**src/rtl/hash_in_buffer_pkg.sv**
```systemverilog
// Shared definitions for the absorb-side staging buffer of the sliced Keccak core.
package hash_in_buffer_pkg;

  localparam int         RATE_LANES   = 21;
  localparam logic [7:0] DOMAIN_SHAKE = 8'h1F;
  localparam logic [7:0] PAD_END      = 8'h80;

  typedef enum logic [1:0] {
    S_FILL = 2'd0,
    S_PAD  = 2'd1,
    S_FULL = 2'd2
  } state_t;

  // Bit offset of lane k, byte b inside the ascending-indexed rate block.
  function automatic int lane_byte(input int k, input int b);
    return 64 * k + 8 * b;
  endfunction

endpackage

```
**src/rtl/hash_slice_mux.sv**
```systemverilog
// Picks one byte from every lane of the rate block, selected by the core's sub-round counter.
module hash_slice_mux
  import hash_in_buffer_pkg::*;
#(
  parameter int LANES = RATE_LANES
) (
  input  logic [0:LANES*64-1] blk,
  input  logic [2:0]          slice_sel,
  output logic [0:LANES*8-1]  ci_in
);

  // The core counts sub-rounds down from 7, so slice 7 carries byte 0 of each lane.
  always_comb begin
    ci_in = '0;
    for (int k = 0; k < LANES; k++) begin
      ci_in[8*k +: 8] = blk[lane_byte(k, 7 - int'(slice_sel)) +: 8];
    end
  end

endmodule

```
**src/rtl/hash_in_buffer.sv**
```systemverilog
// Absorb-side staging buffer: packs 64-bit message words into one SHAKE128 rate block,
// applies SHAKE padding and hands the block to the core one byte-slice per lane at a time.
module hash_in_buffer
  import hash_in_buffer_pkg::*;
#(
  parameter int         RATE_LANES = hash_in_buffer_pkg::RATE_LANES,
  parameter logic [7:0] DOMAIN     = DOMAIN_SHAKE
) (
  input  logic                      clk,
  input  logic                      rst,
  input  logic [0:63]               din_64,
  input  logic                      din_valid,
  input  logic                      din_last,
  input  logic [3:0]                din_last_bytes,
  output logic                      din_ready,
  output logic                      blk_valid,
  output logic                      blk_last,
  input  logic [2:0]                slice_sel,
  output logic [0:RATE_LANES*8-1]   ci_in,
  input  logic                      blk_done,
  output logic [1:0]                state_dbg
);

  // Handshake: a word moves when din_valid & din_ready are both high at posedge clk;
  // the source must hold din_64/din_last/din_last_bytes stable until then.
  localparam int         BLK_W     = RATE_LANES * 64;
  localparam int         LAST_BYTE = lane_byte(RATE_LANES - 1, 7);
  localparam logic [4:0] LAST_LANE = 5'(RATE_LANES - 1);

  state_t               state, next_state;
  logic [0:BLK_W-1]     blk_buf;
  logic [0:BLK_W-1]     pad_buf;
  logic [0:BLK_W-1]     pad_only;
  logic [4:0]           word_cnt;
  logic [7:0]           pad_pos;
  logic                 pad_pend;
  logic                 gap;
  logic [3:0]           n_eff;
  logic                 exact_fit;
  logic                 done_take;
  logic [0:63]          word_masked;
  logic [0:RATE_LANES*8-1] slice_raw;

  assign n_eff     = (din_last_bytes > 4'd8) ? 4'd8 : din_last_bytes;
  assign exact_fit = (n_eff == 4'd8) && (word_cnt == LAST_LANE);
  assign done_take = (state == S_FULL) && blk_done && !gap;
  assign state_dbg = state;

  always_comb begin
    word_masked = '0;
    for (int j = 0; j < 8; j++) begin
      if (!din_last || (4'(j) < n_eff)) word_masked[8*j +: 8] = din_64[8*j +: 8];
    end
  end

  // Bytes past the message are already zero: the buffer is cleared per block and the
  // tail of the last word is masked, so padding only needs the two marker bytes.
  always_comb begin
    pad_buf = blk_buf;
    pad_buf[8*int'(pad_pos) +: 8] = DOMAIN;
    pad_buf[LAST_BYTE +: 8] = pad_buf[LAST_BYTE +: 8] | PAD_END;
  end

  always_comb begin
    pad_only = '0;
    pad_only[0 +: 8] = DOMAIN;
    pad_only[LAST_BYTE +: 8] = pad_only[LAST_BYTE +: 8] | PAD_END;
  end

  always_ff @(posedge clk) begin
    if (rst) state <= S_FILL;
    else     state <= next_state;
  end

  always_comb begin
    next_state = state;
    din_ready  = 1'b0;
    blk_valid  = 1'b0;
    case (state)
      S_FILL: begin
        din_ready = 1'b1;
        if (din_valid) begin
          if (din_last)                   next_state = exact_fit ? S_FULL : S_PAD;
          else if (word_cnt == LAST_LANE) next_state = S_FULL;
        end
      end
      S_PAD:  next_state = S_FULL;
      S_FULL: begin
        blk_valid = !gap;
        if (done_take && !pad_pend) next_state = S_FILL;
      end
      default: next_state = S_FILL;
    endcase
  end

  always_ff @(posedge clk) begin
    if (rst) begin
      blk_buf  <= '0;
      word_cnt <= '0;
      pad_pos  <= '0;
      pad_pend <= 1'b0;
      blk_last <= 1'b0;
      gap      <= 1'b0;
    end else begin
      gap <= 1'b0;
      if (state == S_FILL && din_valid) begin
        blk_buf[lane_byte(int'(word_cnt), 0) +: 64] <= word_masked;
        if (din_last) begin
          pad_pos  <= {word_cnt, 3'b000} + {4'b0000, n_eff};
          pad_pend <= exact_fit;
          blk_last <= 1'b0;
        end else begin
          word_cnt <= word_cnt + 5'd1;
        end
      end
      if (state == S_PAD) begin
        blk_buf  <= pad_buf;
        blk_last <= 1'b1;
      end
      // An exact-fit message still owes a pad-only block; gap drops blk_valid for one cycle.
      if (done_take) begin
        if (pad_pend) begin
          blk_buf  <= pad_only;
          pad_pend <= 1'b0;
          blk_last <= 1'b1;
          gap      <= 1'b1;
        end else begin
          blk_buf  <= '0;
          word_cnt <= '0;
          blk_last <= 1'b0;
        end
      end
    end
  end

  hash_slice_mux #(.LANES(RATE_LANES)) u_slice_mux (
    .blk       (blk_buf),
    .slice_sel (slice_sel),
    .ci_in     (slice_raw)
  );

  assign ci_in = blk_valid ? slice_raw : '0;

endmodule

```
**config.mk**
```make
export PLATFORM = ihp-sg13g2
export DESIGN_NAME = hash_in_buffer
export DESIGN_NICKNAME = d
export VERILOG_FILES = /design/src/rtl/hash_in_buffer_pkg.sv /design/src/rtl/hash_slice_mux.sv /design/src/rtl/hash_in_buffer.sv
export SDC_FILE = /design/constraint.sdc
export NUM_CORES = 2
export LEC_CHECK = 0
export BUFFER_PORTS_ARGS = -buffer_cell sg13g2_buf_2
export CORE_MARGIN = 24
export CORE_UTILIZATION = 40
export DETAILED_ROUTE_END_ITERATION = 12
export HOLD_SLACK_MARGIN = 0.08
export PLACE_DENSITY_LB_ADDON = 0.1
export SYNTH_ARGS = -nofsm -noshare
export SYNTH_HDL_FRONTEND = slang
export SYNTH_SLANG_ARGS = --single-unit
```
**constraint.sdc**
```tcl
create_clock -name clk -period 1.6 [get_ports clk]
set_input_delay 0.16 -clock clk [delete_from_list [all_inputs] [get_ports clk]]
set_output_delay 0.16 -clock clk [all_outputs]
set_load 0.02 [all_outputs]
```
; After elaboration in Yosys (flattened, before gate mapping)
; Cells that the tools add are included.
[op_classes]
addsub = 25
magnitude_cmp = 9
eq_ne = 7
n_shift = 25
mux = 37
n_bitwise = 24
reduce_logical = 23
[op_table]
columns = operator, count
row1 = variable part select 1344 x 32 -> 1345 bit, 21
row2 = 2-to-1 mux 1344 bit, 3
row3 = variable shift 1345 x 33 -> 1344 bit (first input constant), 2
row4 = bitwise mux 1344 bit, 2
row5 = variable part select 1345 x 33 -> 1344 bit, 1
row6 = variable part select 1345 x 33 -> 1344 bit (first input constant), 1
row7 = 2-to-1 mux 1341 bit, 1
row8 = NOT 32 bit, 21
row9 = 2-to-1 mux 168 bit, 1
row10 = adder 11 x 7 -> 12 bit (first input constant), 8
row11 = negator 32 -> 33 bit, 2
row12 = adder 12 x 7 -> 13 bit (first input constant), 5
row13 = 2-to-1 mux 8 bit, 8
row14 = NOT 11 -> 32 bit, 2
row15 = adder 10 x 7 -> 11 bit (first input constant), 4
row16 = adder 9 x 7 -> 10 bit (first input constant), 2
row17 = 2-to-1 mux 5 bit, 4
row18 = less-than comparator 3 x 4 -> 1 bit (first input constant), 4
row19 = 2-to-1 mux 1 bit, 11
row20 = 2-to-1 mux 2 bit, 5
row21 = adder 8 x 7 -> 9 bit (first input constant), 1
row22 = adder 8 x 4 -> 8 bit, 1
row23 = logical OR 1 bit, 8
row24 = less-than comparator 1 x 4 -> 1 bit (first input constant), 2
row25 = other kinds (21), 30
[totals]
register_bits = 1362
in_bits = 76
elab_cells = 157

; Logic depth before layout (Yosys ltp)
[logic_depth]
depth_word = 10
mapped_depth = 14

; Hierarchy
; A second synthesis with hierarchy kept.
[hier_totals]
cells_unflattened = 8096
area_unflattened_um2 = 145073.5
[modules_own_cells]
columns = module, instances, cells_per_inst, area_per_inst_um2
row1 = hash_in_buffer, 1, 7495, 127043.8
row2 = hash_slice_mux, 1, 601, 18029.7

; Worst setup path after synthesis
; Ideal clock, no wire load.
[synth_path]
path_kind = reg-to-reg
from = reg state[1], in the netlist state_dbg[1]
to = reg blk_buf[259] (netlist name)
t_arrival_ns = 1.321
path_slack_ns = 0.157
stages_incl_launch_ff = 14
n_path_buf = 8
period_less_slack_ns = 1.443
path_cell_list = dfrbpq_1 buf_8 or2_1 buf_4 inv_4 buf_16 buf_16 nand4_1 buf_1 buf_8 a22oi_1 buf_2 buf_8 mux2_1
[synth_between]
elab_chain_cells = 4
elab_cells_between_ends = 9
[synth_lines]
columns = element, line
row1 = from (decl), hash_in_buffer.sv:30  ; state_t state, next_state;
row2 = from (signal assigned), hash_in_buffer.sv:72  ; else state <= next_state;
row3 = equality test 2 bit, hash_in_buffer.sv:46  ; assign done_take = (state == S_FULL) && blk_done && !gap;
row4 = logical AND 1 bit (2 in series), hash_in_buffer.sv:46
row5 = nonzero test 3 bit (no line) or 2-to-1 mux 1344 bit (tied branches), n/a
row6 = "to (signal, indexed assignment)", hash_in_buffer.sv:107  ; blk_buf[lane_byte(int'(word_cnt), 0) +: 64] <= word_masked;
row7 = to (signal assigned), hash_in_buffer.sv:117  ; blk_buf <= pad_buf;
row8 = to (signal assigned), hash_in_buffer.sv:123  ; blk_buf <= pad_only;
row9 = to (decl), hash_in_buffer.sv:31  ; logic [0:BLK_W-1] blk_buf;
; Parallel ways exist; a longest one is shown, timed or not.
; A chain may end at the register's enable or synchronous reset.

; Worst setup path after layout
[layout_path]
from = reg state[1], in the netlist state_dbg[1]
to = out ci_in[164] (netlist name)
[layout_between]
elab_chain_cells = 3
[layout_lines]
columns = element, line
row1 = equality test 2 bit, hash_in_buffer.sv:79  ; case (state)
row2 = 2-to-1 mux 1 bit, hash_in_buffer.sv:79
row3 = 2-to-1 mux 168 bit, hash_in_buffer.sv:142  ; assign ci_in = blk_valid ? slice_raw : '0;
row4 = to (decl), hash_in_buffer.sv:19  ; output logic [0:RATE_LANES*8-1] ci_in,
; No other way between the ends.

==> flow_metrics.env <==
export IMPL_outcome="finished, violations left"
export IMPL_violations="max-fanout violations, negative setup slack"
export IMPL_grt_pass1_vias=71400
export IMPL_antenna_found_initial=7
export IMPL_rsz0062_at_grt="true"
export IMPL_cp_start_kind="flop"
export IMPL_avgViaCountPerCell=6.66
export IMPL_drv_fanout=1
export IMPL_powerDensity_mw_per_mm2=466
export IMPL_synth_top_cell_area_share_pct=46.9
export IMPL_drive_gt1_share_pct=19.8
export IMPL_routed_wl_um=517000
export IMPL_cp_arrival_ns=1.62
export IMPL_cpPeakStageDelay_ns=0.19
export IMPL_period_needed_ns=1.78
export IMPL_rows=157
export IMPL_start_util_pct=40.2
export IMPL_p_leak_nw=11800
export IMPL_fin_ws_ns=-0.181
export IMPL_ir_drop_uv=13000
export IMPL_synth_most_common_cell="dfrbpq_1"
export IMPL_max_clock_path_buffers=4
export IMPL_worstSetupPathType="reg -> out"
export IMPL_endpoint_kind="primary output"
export IMPL_drt_first_iter_violations=5902
export IMPL_grt_max_degree=17
export IMPL_fin_crit_sh_pct=111
export IMPL_netlist_top_cells_area="dfrbpq_1 (47%), mux4_1 (9.0%), a21oi_1 (4.7%)"
export IMPL_dieHeight_um=644
export IMPL_skew_ns=0.0205
export IMPL_clock_sinks=1362
export IMPL_area_growth_pct=30.7
export IMPL_yosys_area_top_type="dfrbpq_1"
export IMPL_routedWlPerCell_um=47.5
export IMPL_grt_pass1_wl_um=692000
export IMPL_fin_hold_ws_ns=0.255
export IMPL_path_cells="nor2b_2, buf_2, nand2b_1, buf_8, buf_16, buf_16, buf_1, buf_8, a21oi_2, buf_8, buf_16"
export IMPL_finalPower_mw=86.8
export IMPL_fillers=19500
export IMPL_syn_area_sq_mm=0.142
export IMPL_rr_worst_depth=11
export IMPL_min_delay_start="din_64[27]"
export IMPL_drc=0
export IMPL_hold_viol=0
export IMPL_cp_max_fo=7
export IMPL_port_buffers=248
export IMPL_rr_endpoint="blk_buf[325]"
export IMPL_dpl_cell_count=10500
export IMPL_grt_usage_pct=15.6
export IMPL_cts_buffers=220
export IMPL_swShare_pct=18.3
export IMPL_netlist_cell_type_count=41
export IMPL_hold_path_class="in -> reg"
export IMPL_die_width_um=644
export IMPL_yosysWarnings=1
export IMPL_pwr_share_seq_pct=53.6
export IMPL_clk_pin_slew_ns=0.03
export IMPL_cts_root_buf="buf_16"
export IMPL_taps=0
export IMPL_dp_hpwl_um=420000
export IMPL_synthFlopType="dfrbpq_1"
export IMPL_p_sw_mw=15.9
export IMPL_cts_tree="done"
export IMPL_fin_nets=11000
export IMPL_min_path_cells=6
export IMPL_drtPass1Iterations=5
export IMPL_finalSetupViolCount=721
export IMPL_syn_area_per_cell_sq_um=17.7
export IMPL_ant_nets=0
export IMPL_cap_violations=0
export IMPL_finalNonFillerCells=10900
export IMPL_cp_data_required_time_ns=1.44
export IMPL_p_int_mw=70.9
export IMPL_reg2reg_from="state_dbg[0]"
export IMPL_netlist_instances=8061
export IMPL_min_delay_worst_endpoint="blk_buf[27]"
export IMPL_max_freq_mhz=562
export IMPL_critPathSlowestCell="dfrbpq_1"
export IMPL_setup_tns_final_ns=-31.79
export IMPL_synth_seq_cells=1362
export IMPL_yosysSeqAreaShare_pct=46.9
export IMPL_gp_congestion=0.560
export IMPL_worstMarginPinSlew_ns=0.532
export IMPL_maxSlewHeadroom_pct=78.8
export IMPL_ctsHtreeMaxLevel=5
export IMPL_vias=72500
export IMPL_p_comb_share_pct=8.9
export IMPL_placeableCoreArea_sq_mm=0.354
export IMPL_grt_overflow=0
export IMPL_slew_violations=0
export IMPL_netlist_top_cells_count="dfrbpq_1 (1362), a21oi_1 (742), nand2_1 (725), o21ai_1 (547), nor2_1 (543)"
export IMPL_insertion_delay_ns=0.46
export IMPL_dieArea_sq_mm=0.415
export IMPL_io_pins=249
export IMPL_p_clk_share_pct=37.6
export IMPL_r2r_slack_ns=-0.10
## state kept, by name, indices dropped and copies added (netlist names)
name and flops:
blk_last 1, word_cnt 5, pad_pend 1, gap 1, blk_buf 1344, pad_pos 8, state_dbg 2
## what timing repair did
| item | 4_1_cts | 5_1_grt |
|---|---|---|
| resized for setup | 496 | 201 |
| setup endpoints to repair | 1358 | 1435 |
| hold buffers | 52 | 0 |
| endpoints found under the hold margin | 244 | 0 |
| setup buffers | 77 | 56 |
| pin swaps | 56 | 31 |
## routing by layer
metal | GRT usage (%) | routed length, um
Metal2 | 34.2 | 234000
Metal3 | 27.3 | 249000
Metal4 | 1.38 | 33000
Metal5 | 0.0323 | 1610
## stage by stage
step           util, %  cell area (sq um)  setup WS (ns)
4_1_cts           52.0             184000         -0.298
2_1_floorplan        -             152000          0.157
5_1_grt           52.6             186000         -0.345
6_report          52.6             186000         -0.181
3_3_place_gp      47.5             168000         -0.493
3_5_place_dp      47.6             168000         -0.471
## kinds of logic (layout without fill, tap and decap cells)
group           count (synthesis)  after routing  synth area share, %
simple gates                 2969           2969                 18.4
compound gates               1829           1829                 13.1
flops                        1362           1362                 46.9
buf+inv                      1301           2773                 9.32
mux                           589            589                 12.2
xor+xnor                       10             10                0.102
other cells                     1           1363              0.00510
## cells in the final DEF, fill, tap and decap left out, types with 84 or more instances in the layout
cell type	synthesis	final
tiehi	1	1362
dfrbpq_1	1362	1352
buf_1	489	904
nand2_1	725	687
a21oi_1	742	579
buf_8	103	561
o21ai_1	547	547
buf_2	476	545
nor2_1	543	520
nand3_1	489	489
mux4_1	336	336
buf_16	4	333
buf_4	168	317
nor2b_1	295	281
a221oi_1	259	259
nand2b_1	256	254
mux2_1	253	253
nand4_1	252	252
a22oi_1	201	201
a21oi_2	2	165
and2_1	100	84
## power by group through the flow
stage	clock network [mW]	registers (mW)	logic, mW
2_1_floorplan	0	46.8	3.67
3_3_place_gp	0	46.9	7.06
3_5_place_dp	0	46.9	7.09
4_1_cts	32.4	46.5	7.42
5_1_grt	33.7	46.5	8.04
6_report	32.6	46.5	7.71
## worst max-delay path, delay by kind of cell, from the launching register on
| family | cells | cell delay, ns |
|---|---|---|
| and+or+nand+nor | 2 | 0.20 |
| DFF | 1 | 0.19 |
| AOI/OAI and AO/OA | 1 | 0.08 |
| buffers and inverters | 8 | 0.69 |
## area by class of cell
| type | count | area (sq um) | share of cell area (%) |
|---|---|---|---|
| timing repair buffer | 2480 | 34800 | 18.7 |
| tie | 1362 | 9880 | 5.31 |
| multi-input combinational | 5397 | 63800 | 34.3 |
| sequential | 1362 | 66700 | 35.9 |
| inverter | 61 | 357 | 0.192 |
| clock buffer | 232 | 10500 | 5.66 |
| antenna | 1 | 5.44 | 0.00293 |
## worst max-delay path by stage
stage | endpoint | cells after the start | startpoint | slack, ns
global route | ci_in[99] | 10 | state_dbg[1] | -0.35
CTS | ci_in[119] | 9 | state_dbg[1] | -0.30
detailed placement | blk_buf[374] | 8 | state_dbg[0] | -0.47
finish | ci_in[164] | 11 | state_dbg[1] | -0.18
floorplan | blk_buf[259] | 13 | state_dbg[1] | 0.16
global placement | blk_buf[374] | 8 | state_dbg[0] | -0.49
No activity file was read; power rests on OpenSTA's default activity.
